<file path="config.mk">
export PLATFORM = asap7
export DESIGN_NAME = uart_rx
export DESIGN_NICKNAME = d
export VERILOG_FILES = /design/src/rtl/uart_pkg.sv /design/src/rtl/uart_sync2.sv /design/src/rtl/uart_rx.sv
export SDC_FILE = /design/constraint.sdc
export NUM_CORES = 1
export LEC_CHECK = 0
export ABC_CLOCK_PERIOD_IN_PS = 216
export BUFFER_PORTS_ARGS = -buffer_cell BUFx4_ASAP7_75t_R
export CAP_MARGIN = 15
export CORE_AREA = 1.2 1.2 10.1 10.3
export CORNER = BC
export DETAILED_ROUTE_END_ITERATION = 10
export DIE_AREA = 0 0 11.3 11.5
export GPL_TIMING_DRIVEN = 0
export PLACE_DENSITY_LB_ADDON = 0.15
export SLEW_MARGIN = 20
export SYNTH_ARGS = -nofsm -noshare
export SYNTH_HDL_FRONTEND = slang
export SYNTH_SLANG_ARGS = --single-unit
</file>
<file path="constraint.sdc">
# times in ps, capacitances in fF
create_clock -name clk -period 216 [get_ports clk]
set_clock_uncertainty 10 [all_clocks]
set_input_delay 21.6 -clock clk [delete_from_list [all_inputs] [get_ports clk]]
set_output_delay 21.6 -clock clk [all_outputs]
set_load 2 [all_outputs]
</file>
<file path="src/rtl/uart_pkg.sv">
// Shared UART definitions: receiver state encoding and frame constants
// common to the baud generator, receiver and transmitter.
package uart_pkg;

    localparam int UART_SAMPLES   = 16;
    localparam int UART_DATA_BITS = 8;

    typedef enum logic [2:0] {
        IDLE,
        START,
        DATA,
        PARITY,
        STOP
    } rx_state_t;

endpackage

</file>
<file path="src/rtl/uart_sync2.sv">
// Two-flop synchronizer for asynchronous single-bit inputs; both flops
// reset to RESET_VAL so the output is quiet while reset is applied.
module uart_sync2 #(
    parameter logic RESET_VAL = 1'b1
) (
    input  logic clk,
    input  logic reset,
    input  logic d,
    output logic q
);

    logic meta;

    always_ff @(posedge clk or negedge reset) begin
        if (!reset) begin
            meta <= RESET_VAL;
            q    <= RESET_VAL;
        end else begin
            meta <= d;
            q    <= meta;
        end
    end

endmodule

</file>
<file path="src/rtl/uart_rx.sv">
// UART receiver: 16x oversampled start detect, mid-bit sampling, byte output
// with valid/framing_err strobes. Define UART_RX_PARITY_EN for even parity.
//
// state  | meaning
// IDLE   | waiting for rx_s low (start edge)
// START  | counting to mid start bit, rejecting glitches
// DATA   | sampling DATA_BITS data bits, LSB first
// PARITY | sampling the parity bit (UART_RX_PARITY_EN only)
// STOP   | sampling the stop bit, then back to IDLE at mid-stop
module uart_rx
    import uart_pkg::*;
#(
    parameter int DATA_BITS = UART_DATA_BITS,
    parameter int SAMPLES   = UART_SAMPLES
) (
    input  logic                 clk,
    input  logic                 reset,
    input  logic                 tick,
    input  logic                 rx,
    output logic [DATA_BITS-1:0] data,
    output logic                 valid,
    output logic                 framing_err,
`ifdef UART_RX_PARITY_EN
    output logic                 parity_err,
`endif
    output logic                 busy
);

    localparam int SW = $clog2(SAMPLES);
    localparam logic [SW-1:0] S_MID  = SW'(SAMPLES / 2 - 1);
    localparam logic [SW-1:0] S_END  = SW'(SAMPLES - 1);
    localparam logic [2:0]    B_LAST = 3'(DATA_BITS - 1);

    logic                 rx_s;
    rx_state_t            state, state_nxt;
    logic [SW-1:0]        s_cnt, s_cnt_nxt;
    logic [2:0]           b_cnt, b_cnt_nxt;
    logic [DATA_BITS-1:0] shreg, shreg_nxt;
    logic [DATA_BITS-1:0] data_nxt;
    logic                 valid_nxt;
    logic                 ferr_nxt;
`ifdef UART_RX_PARITY_EN
    logic                 par_bit, par_bit_nxt;
    logic                 perr_nxt;
`endif

    uart_sync2 #(.RESET_VAL(1'b1)) u_sync (
        .clk   (clk),
        .reset (reset),
        .d     (rx),
        .q     (rx_s)
    );

    always_ff @(posedge clk or negedge reset) begin
        if (!reset) begin
            state       <= IDLE;
            s_cnt       <= '0;
            b_cnt       <= '0;
            shreg       <= '0;
            data        <= '0;
            valid       <= 1'b0;
            framing_err <= 1'b0;
`ifdef UART_RX_PARITY_EN
            par_bit     <= 1'b0;
            parity_err  <= 1'b0;
`endif
        end else begin
            state       <= state_nxt;
            s_cnt       <= s_cnt_nxt;
            b_cnt       <= b_cnt_nxt;
            shreg       <= shreg_nxt;
            data        <= data_nxt;
            valid       <= valid_nxt;
            framing_err <= ferr_nxt;
`ifdef UART_RX_PARITY_EN
            par_bit     <= par_bit_nxt;
            parity_err  <= perr_nxt;
`endif
        end
    end

    always_comb begin
        state_nxt = state;
        s_cnt_nxt = s_cnt;
        b_cnt_nxt = b_cnt;
        shreg_nxt = shreg;
        data_nxt  = data;
        valid_nxt = 1'b0;
        ferr_nxt  = 1'b0;
`ifdef UART_RX_PARITY_EN
        par_bit_nxt = par_bit;
        perr_nxt    = 1'b0;
`endif
        case (state)
            IDLE: begin
                // Start edge needs no tick; counting begins on the next tick.
                if (!rx_s) begin
                    state_nxt = START;
                    s_cnt_nxt = '0;
                end
            end
            START: begin
                if (tick) begin
                    if (s_cnt == S_MID) begin
                        s_cnt_nxt = '0;
                        b_cnt_nxt = '0;
                        state_nxt = rx_s ? IDLE : DATA;
                    end else begin
                        s_cnt_nxt = s_cnt + 1'b1;
                    end
                end
            end
            DATA: begin
                if (tick) begin
                    if (s_cnt == S_END) begin
                        s_cnt_nxt = '0;
                        shreg_nxt = {rx_s, shreg[DATA_BITS-1:1]};
                        b_cnt_nxt = b_cnt + 3'd1;
                        if (b_cnt == B_LAST) begin
`ifdef UART_RX_PARITY_EN
                            state_nxt = PARITY;
`else
                            state_nxt = STOP;
`endif
                        end
                    end else begin
                        s_cnt_nxt = s_cnt + 1'b1;
                    end
                end
            end
`ifdef UART_RX_PARITY_EN
            PARITY: begin
                if (tick) begin
                    if (s_cnt == S_END) begin
                        s_cnt_nxt   = '0;
                        par_bit_nxt = rx_s;
                        state_nxt   = STOP;
                    end else begin
                        s_cnt_nxt = s_cnt + 1'b1;
                    end
                end
            end
`endif
            STOP: begin
                if (tick) begin
                    if (s_cnt == S_END) begin
                        s_cnt_nxt = '0;
                        state_nxt = IDLE;
                        if (rx_s) begin
                            data_nxt  = shreg;
                            valid_nxt = 1'b1;
`ifdef UART_RX_PARITY_EN
                            perr_nxt  = ^{shreg, par_bit};
`endif
                        end else begin
                            ferr_nxt = 1'b1;
                        end
                    end else begin
                        s_cnt_nxt = s_cnt + 1'b1;
                    end
                end
            end
            default: state_nxt = IDLE;
        endcase
    end

    assign busy = (state != IDLE);

endmodule

</file>
==> metrics.cfg, run 1 <==
[sta]
min_period_ps=208
fmax_ghz=4.81
slew_headroom_pct=70.5
worst_slew_pin_slew_ps=94.3
maxSlewViolCount=0
rsz0062_at_grt=no
period_share_pct=96.2
finalSetupTns_ps=0
hold_viol=0
hold_slack_ps=2.41
setup_violations=0

[cts]
cts_buffer_depth=2
cts_max_level=2
postCtsSetupBuffers=0
path_clk_slew_ps=21
cts_buffers=5
clock-sinks=30
clk_latency_ps=37
clockRootBuffer=BUFx2
cts_tree=built

[power]
swShare_pct=39.3
internal_power_uw=470
power_frac_seq_pct=32.3
power-per-cell-area_nw_per_um2=26600
leakagePower_uw=0.0156
power_frac_comb_pct=46.6
p_switching_uw=304
ir_drop_mv=4.97
pwr-share-clk_pct=21.1

[placement]
dp_cells=263
portBuffers=14
dp_hpwl_um=269
place.gp.congestion=0.499

[run]
max_cap_violations=0

[finish]
diodes=0
fin_nets=215
layout.cells.non_filler=278
final_layout_size_suffix_gt1_share_pct=33.5
n_fill_cell=394
final_util_pct=36.9
syn_to_final_growth_pct=25.9

[logic_synthesis]
netlist_area_um2=23.1
synthFlopType=DFFASRHQNx1
yosysSeqAreaShare_pct=49.2
syn_area_per_cell_um2=0.150
synth.distinct_cells=29
synthArstFlopShare_pct=100
ys_seq_elements=30
yosysWarnings=1
netlist_instances=154

[die]
num_rows=33
die_area_um2=130
core_um2=78.9
chipHeight_um=11.5
dieWidth_um=11.3
start_util_pct=29.3
pin_count=15

[global_routing]
grt_pass1_vias=1471
grt_max_degree=29
grt-ovfl-total=0
grtUsageTotal_pct=4.04
grt_pass1_wl_um=673

[routing]
vias=1519
final_antenna_net_count=0
first_iter_violations=60
drc=0
vias_per_cell=5.46
drtPass1Iterations=2
routed_wl_um=390
avgRoutedWirePerCell_um=1.40

[critical_path]
required_ps=230
worstPathCellList=NOR3x2 -> AND2x4 -> AND4x1 -> BUFx6f -> BUFx12f -> OA21x2
endpoint_kind=flop
critPathMaxStageDelay_ps=63
start_kind=flop
slowest_stage=DFFASRHQNx1
path_delay_family=simple AND/OR/NAND/NOR gates
critPathMaxFanout=10
critical_path_class=flop to flop
critPathBufInv=2
arrival_ps=222

[outcome]
status=finished clean

[min_path]
min_path_type=primary input to async pin

[what timing repair did]
item / CTS / global route
gates resized for setup: 0 / 1
hold buffers: 7 / 0
endpoints found under the hold margin: 31 / 0
endpoints found under the setup margin: 0 / 1
[per-layer routing]
layer	GRT usage (%)	share of wire (%)	wire (um)	vias to the layer above
M7	0	0	0	-
M2	9.20	43	168	869
M4	1.60	6.2	24	10
M3	7.62	48	187	44
M1	-	-	-	596
M5	1.45	2.6	10	0
M6	0	0	0	0
[cell families (layout without fill, tap and decap cells)]
logic type,count (synthesis),count (layout),synth area share [%]
simple gates,55,55,23.2
compound gates,40,40,19.1
flops,30,30,49.2
buf+inv,27,56,7.70
other cells,1,30,0.189
xor+xnor,1,1,0.694
[flip-flops by register name (all words and copies together) (netlist names)]
register,count
valid,1
data,8
state,3
u_sync.q,1
framing_err,1
b_cnt,3
u_sync.meta,1
s_cnt,4
shreg,8
[per-stage QoR]
stage	area, um^2	power [uW]	worst slack [ps]
3_5_place_dp	27.7	613	12.7
2_1_floorplan	24.4	570	22.3
6_report	29.1	774	8.11
4_1_cts	29.1	777	4.68
5_1_grt	29.1	804	1.71
3_3_place_gp	27.7	614	12.9
[worst reg2reg max path, stage delays in order, from the launching register on]
cell	delay, ps
DFFASRHQNx1	63
NOR3x2	23
AND2x4	22
AND4x1	25
BUFx6f	18
BUFx12f	17
OA21x2	16
[worst paths after layout]
kind	to	slack, ps	cells after the start	startpoint
worst max register to register	data[0]	8	6	s_cnt[1]
worst min register to register	u_sync.q	21	1	u_sync.meta
max in group asynchronous	s_cnt[0]	133	5	reset
min in group clk	framing_err	11	3	tick
worst max-delay path	data[0]	8	6	s_cnt[1]
worst min-delay path	u_sync.meta	2	4	reset
[cell type report]
class	instances	area [um^2]	area share, %
sequential	30	11.4	39.1
multi-input combinational	96	9.93	34.1
timing repair buffer	21	1.94	6.66
tap	66	1.92	6.61
tie	30	1.31	4.51
inverter	21	0.962	3.31
clock buffer	8	0.846	2.91
buffer	6	0.816	2.81
[cell usage after synthesis, types with 2 or more instances]
cell,instances,area share (%)
NAND2x1,18,6.8
OAI21x1,3,1.5
OR2x2,2,0.76
INVx1,20,3.8
NOR2x1,4,1.5
AND4x1,4,1.8
OR4x1,2,0.88
DFFASRHQNx1,30,49
OAI22x1,3,1.9
BUFx3,3,1.1
BUFx6f,2,1.3
OA21x2,16,7.1
OR3x1,5,1.9
OA22x2,2,1.3
AND3x1,5,1.9
AO21x1,6,2.3
AND2x2,9,3.4
AOI21x1,7,3.5
AO32x1,3,1.5
[power by group through the flow]
| stage | sequential (uW) | clock (uW) | combinational, uW |
|---|---|---|---|
| 6_report | 250 | 163 | 361 |
| 3_3_place_gp | 256 | 0 | 358 |
| 4_1_cts | 250 | 165 | 361 |
| 3_5_place_dp | 256 | 0 | 358 |
| 2_1_floorplan | 252 | 0 | 318 |
| 5_1_grt | 254 | 173 | 378 |
[cell usage in the layout (no fill, tap or decap), types with 2 or more instances in the layout]
cell	synthesis	final
AOI21x1	7	7
OAI21x1	3	3
TIEHIx1	1	30
OR3x1	5	5
AO32x1	3	3
INVx1	20	20
AND2x2	9	9
AND3x1	5	4
BUFx6f	2	2
BUFx3	3	3
OAI22x1	3	3
BUFx4	0	14
AO21x1	6	6
OR4x1	2	2
OR2x2	2	2
OA21x2	16	16
BUFx2	0	13
DFFASRHQNx1	30	30
AND4x1	4	4
OA22x2	2	2
NAND2x1	18	18
NOR2x1	4	4
Power figures use the tool's default switching activity.
==> run 2: changes to the inputs <==
- BUFFER_PORTS_ARGS: -buffer_cell BUFx4_ASAP7_75t_R -> not set
- CORE_AREA: 1.2 1.2 10.1 10.3 -> 1.2 1.2 9.2 11.4
- DIE_AREA: 0 0 11.3 11.5 -> 0 0 10.4 12.6
- DONT_BUFFER_PORTS: not set -> 1
==> run 2 against run 1 <==
Wire length decreased by 1.0%. Design area decreased by 3.2%. Largest power group unchanged. Worst setup slack got worse by 2.2 ps. Largest cell class unchanged. Critical endpoint is now data[7]. Power increased by 0.34%. Sequential share of layout area increased by 1.3 points. Critical path type unchanged. Core utilization decreased by 1.4 points. Via count decreased by 1.6%. Sequential cell count unchanged. Maximum frequency decreased by 1.1%.
==> metrics.cfg, run 2 (synthesis gave the netlist of run 1 again) <==
[die]
pin_count=15  ; unchanged
chipHeight_um=12.6  ; +9.6%
core_um2=79.3  ; +0.50%
die_area_um2=131  ; +0.84%
start_util_pct=29.1  ; -0.15 points
num_rows=37  ; +12%
dieWidth_um=10.4  ; -8.0%

[global_routing]
grtUsageTotal_pct=3.84  ; -0.20 points
grt-ovfl-total=0  ; unchanged
grt_pass1_vias=1412  ; -4.0%
grt_pass1_wl_um=666  ; -1.0%
grt_max_degree=30  ; +3.4%

[sta]
setup_violations=0  ; unchanged
rsz0062_at_grt=no
worst_slew_pin_slew_ps=98.1  ; +3.74 ps
slew_headroom_pct=69.3  ; -1.2 points
fmax_ghz=4.76  ; -1.1%
period_share_pct=97.3  ; +1.0 points
hold_viol=0  ; unchanged
maxSlewViolCount=0  ; unchanged
min_period_ps=210  ; +2.22 ps
finalSetupTns_ps=0  ; unchanged

[critical_path]
worstPathCellList=NOR3x2 -> AND2x4 -> AND4x1 -> BUFx6f -> BUFx12f -> OA21x2
critical_path_class=flop to flop
critPathMaxFanout=10  ; unchanged
critPathBufInv=2  ; unchanged
start_kind=flop
critPathMaxStageDelay_ps=64  ; about the same
endpoint_kind=flop
path_delay_family=simple AND/OR/NAND/NOR gates
slowest_stage=DFFASRHQNx1
arrival_ps=224  ; +2 ps
required_ps=230  ; about the same

[cts]
clk_latency_ps=38  ; about the same
cts_buffer_depth=2  ; unchanged
cts_tree=built
cts_resized=0  ; unchanged
clockRootBuffer=BUFx2
cts_buffers=5  ; unchanged
clock-sinks=30  ; unchanged
path_clk_slew_ps=22  ; about the same
cts_max_level=2  ; unchanged

[placement]
dp_hpwl_um=278  ; +3.1%
portBuffers=0  ; -14
place.gp.congestion=0.525  ; +5.3%
dp_cells=257  ; -2.3%

[routing]
drc=0  ; unchanged
routed_wl_um=386  ; -1.0%
avgRoutedWirePerCell_um=1.40  ; about the same
first_iter_violations=33  ; -45%
vias_per_cell=5.43  ; -0.57%
drtPass1Iterations=2  ; unchanged
vias=1494  ; -1.6%
final_antenna_net_count=0  ; unchanged

[power]
ir_drop_mv=4.81  ; -3.2%
power-per-cell-area_nw_per_um2=27600  ; +3.7%
leakagePower_uw=0.0144  ; -7.8%

[finish]
fin_nets=204  ; -5.1%
final_layout_size_suffix_gt1_share_pct=29.4  ; -4.1 points
final_cell_mix=DFFASRHQNx1, TIEHIx1, INVx1
layout.cells.non_filler=275  ; -1.1%
final_util_pct=35.5  ; -1.4 points
diodes=0  ; unchanged
top_regs=data x8, shreg x8, s_cnt x4
syn_to_final_growth_pct=21.9

[run]
max_cap_violations=0  ; unchanged

[min_path]
min_path_type=primary input to flop

[outcome]
status=finished clean

## run 2: per-stage QoR
stage | setup WS, ps | hold slack (ps) | power (uW) | area [um^2]
2_1_floorplan | 22.3 | -14.2 | 570 | 24.4
3_3_place_gp | 12.7 | -4.62 | 598 | 26.5
3_5_place_dp | 11.9 | -4.60 | 600 | 26.5
4_1_cts | 8.33 | 1.64 | 780 | 28.2
5_1_grt | 0.356 | 2.15 | 804 | 28.2
6_report | 5.89 | 3.14 | 777 | 28.2
## run 2: power by group
| group | internal (uW) | switching [uW] |
|---|---|---|
| registers | 210 | 40.9 |
| clock network | 95.8 | 78.1 |
| logic | 163 | 189 |
| total | 469 | 308 |
## run 2: final timing paths
path / startpoint / to / slack (ps) / depth (start not counted)
min reg2reg: u_sync.meta / u_sync.q / 22 / 1
max: s_cnt[1] / data[7] / 6 / 6
max in group asynchronous: reset / data[3] / 135 / 4
max reg2reg: s_cnt[1] / data[7] / 6 / 6
min: tick / b_cnt[0] / 3 / 4
min in group asynchronous: reset / data[4] / 8 / 3
## run 2: cell type report
class / instances / area, um^2
timing repair buffer: 10 / 0.729
clock inverter: 1 / 0.0729
multi-input combinational: 96 / 9.91
fill: 383 / 51.1
clock buffer: 7 / 0.831
tap: 74 / 2.16
inverter: 21 / 0.962
tie: 30 / 1.31
sequential: 30 / 11.4
buffer: 6 / 0.816
## run 2: worst register-to-register path, stage delays in order, from the launching register on
cell	delay, ps
DFFASRHQNx1	64
NOR3x2	24
AND2x4	21
AND4x1	25
BUFx6f	17
BUFx12f	19
OA21x2	16
## run 2: what timing repair did
item | in CTS | in global routing
hold buffers | 10 | 0
endpoints found under the hold margin | 35 | 0
setup buffers | 0 | 0
## run 2: metal layers
layer / share of wire [%] / global-route usage, % / up-vias / wire, um
M6: 0 / 0 / 0 / 0
M1: - / - / 575 / -
M5: 1.8 / 1.20 / 0 / 7
M7: 0 / 0 / - / 0
M2: 39 / 7.97 / 863 / 151
M3: 53 / 7.96 / 49 / 205
M4: 5.7 / 1.55 / 7 / 22
==> run 3: changes to the inputs <==
- CORE_AREA: 1.2 1.2 9.2 11.4 -> 1.2 1.2 6.7 8.3
- CTS_BUF_LIST: not set -> BUFx4_ASAP7_75t_R BUFx8_ASAP7_75t_R
- DIE_AREA: 0 0 10.4 12.6 -> 0 0 7.9 9.5
- HOLD_SLACK_MARGIN: not set -> 10.0
==> run 3 against run 2 <==
Sequential power is essentially flat. Core utilization grew 40 points. Maximum frequency increased by 3.1%. Final cell count decreased by 7.6%. Hold slack gained 7.7 ps. First-iteration DRC count down 79%. Combinational power barely moved. Non-clock buffer count rose by 3. Largest cell class unchanged.
==> metrics.cfg, run 3 (synthesis gave the netlist of run 1 again) <==
[finish]
final_cell_mix=DFFASRHQNx1, TIEHIx1, INVx1
fin_nets=207  ; +1.5%
syn_to_final_growth_pct=19.6
n_fill_cell=186  ; -51%
final_layout_size_suffix_gt1_share_pct=30.4  ; +1.0 points
diodes=0  ; unchanged
top_regs=data x8, shreg x8, s_cnt x4

[cts]
cts_max_level=2  ; unchanged
clockRootBuffer=BUFx4
clock-sinks=30  ; unchanged
cts_tree=built
cts_resized=0  ; unchanged
clk_latency_ps=40  ; +2 ps
hold_buffers=13  ; +3
path_clk_slew_ps=14  ; -7 ps
postCtsSetupBuffers=0  ; unchanged
cts_buffer_depth=2  ; unchanged
cts_buffers=5  ; unchanged

[sta]
worst_slack_ps=12.2  ; +6.35 ps
hold_viol=0  ; unchanged
min_period_ps=204  ; -6.35 ps
maxSlewViolCount=0  ; unchanged
hold_slack_ps=10.9  ; +7.74 ps
setup_violations=0  ; unchanged
worst_slew_pin_slew_ps=87.6  ; -10.5 ps
finalSetupTns_ps=0  ; unchanged
fmax_ghz=4.91  ; +3.1%
period_share_pct=94.3  ; -2.9 points
slew_headroom_pct=72.6  ; +3.3 points
rsz0062_at_grt=no

[global_routing]
grt_pass1_vias=1492  ; +5.7%
grt-ovfl-total=0  ; unchanged
grt_max_degree=29  ; -3.3%
grtUsageTotal_pct=6.50  ; +2.7 points
grt_pass1_wl_um=625  ; -6.2%

[die]
core_um2=36.8  ; -54%
start_util_pct=62.8  ; +34 points
chipHeight_um=9.50  ; -25%
die_area_um2=75.1  ; -43%
num_rows=25  ; -32%
dieWidth_um=7.90  ; -24%
pin_count=15  ; unchanged

[routing]
drc=0  ; unchanged
first_iter_violations=7  ; -79%
final_antenna_net_count=0  ; unchanged
vias_per_cell=5.94  ; +9.4%
vias=1510  ; +1.1%
routed_wl_um=362  ; -6.2%
avgRoutedWirePerCell_um=1.43  ; +1.5%
drtPass1Iterations=2  ; unchanged

[placement]
post-place-ws_ps=14.5  ; +2.56 ps
dp_hpwl_um=274  ; -1.4%
place.gp.congestion=0.498  ; -5.2%
portBuffers=0  ; unchanged

[power]
power-per-cell-area_nw_per_um2=27700  ; +0.34%
leakagePower_uw=0.0144  ; +0.34%
ir_drop_mv=11.7  ; +140%

[critical_path]
critical_path_class=flop to flop
r2r_start=s_cnt[1]
endpoint_kind=flop
start_kind=flop
critPathMaxFanout=10  ; unchanged
arrival_ps=221  ; -3 ps
required_ps=233  ; +3 ps
critical_path.startpoint=s_cnt[1]

[min_path]
min_path_type=primary input to async pin

[run]
max_cap_violations=0  ; unchanged

[outcome]
status=finished clean

run 3: metal layers:
layer  vias to the layer above  routed length, um  GRT usage [%]
M1                         580                  -              -
M2                         833                116           12.0
M3                          86                201           14.9
M4                          11                 36           2.56
M5                           0                  8           1.85
M6                           0                  0              0
M7                           -                  0              0
run 3: path summary, 6_finish.rpt:
path                                  to  cells past startpoint  slack [ps]
max in group asynchronous       shreg[6]                      5         144
min in group clk                b_cnt[1]                      4          12
worst min-delay path            u_sync.q                      5          11
worst max register to register   data[5]                      7          12
worst max-delay path             data[5]                      7          12
worst min register to register  u_sync.q                      1          22
run 3: cell type report:
class,instances,area (um^2),area share (%)
flip-flops and latches,30,11.4,41.2
plain buffers,6,0.816,2.96
multi-input cells,96,9.91,35.9
tie cells,30,1.31,4.75
clock buffers,7,0.787,2.85
inverters,21,0.962,3.48
clock inverters,1,0.0583,0.211
well taps,50,1.46,5.28
repair buffers,13,0.948,3.43
run 3: report_power, final:
| group | internal [uW] | switching, uW |
|---|---|---|
| sequential | 211 | 41.6 |
| clock | 88.2 | 68.9 |
| combinational | 164 | 191 |
run 3: through the flow:
| stage | power [uW] | instances | utilization (%) | cell area [um^2] |
|---|---|---|---|---|
| floorplan | 570 | 183 | - | 24.4 |
| global placement | 590 | 233 | 70.2 | 25.8 |
| detailed placement | 598 | 233 | 70.2 | 25.8 |
| CTS | 764 | 254 | 75.0 | 27.6 |
| global route | 790 | 254 | 75.0 | 27.6 |
| finish | 765 | 254 | 75.0 | 27.6 |
run 3: critical path, stage by stage, from the launching register on:
cell and delay (ps):
DFFASRHQNx1 61, NOR3x2 26, AND2x4 21, AND4x1 14, BUFx6f 17, BUFx12f 16, NAND2x2 7, OA21x2 17
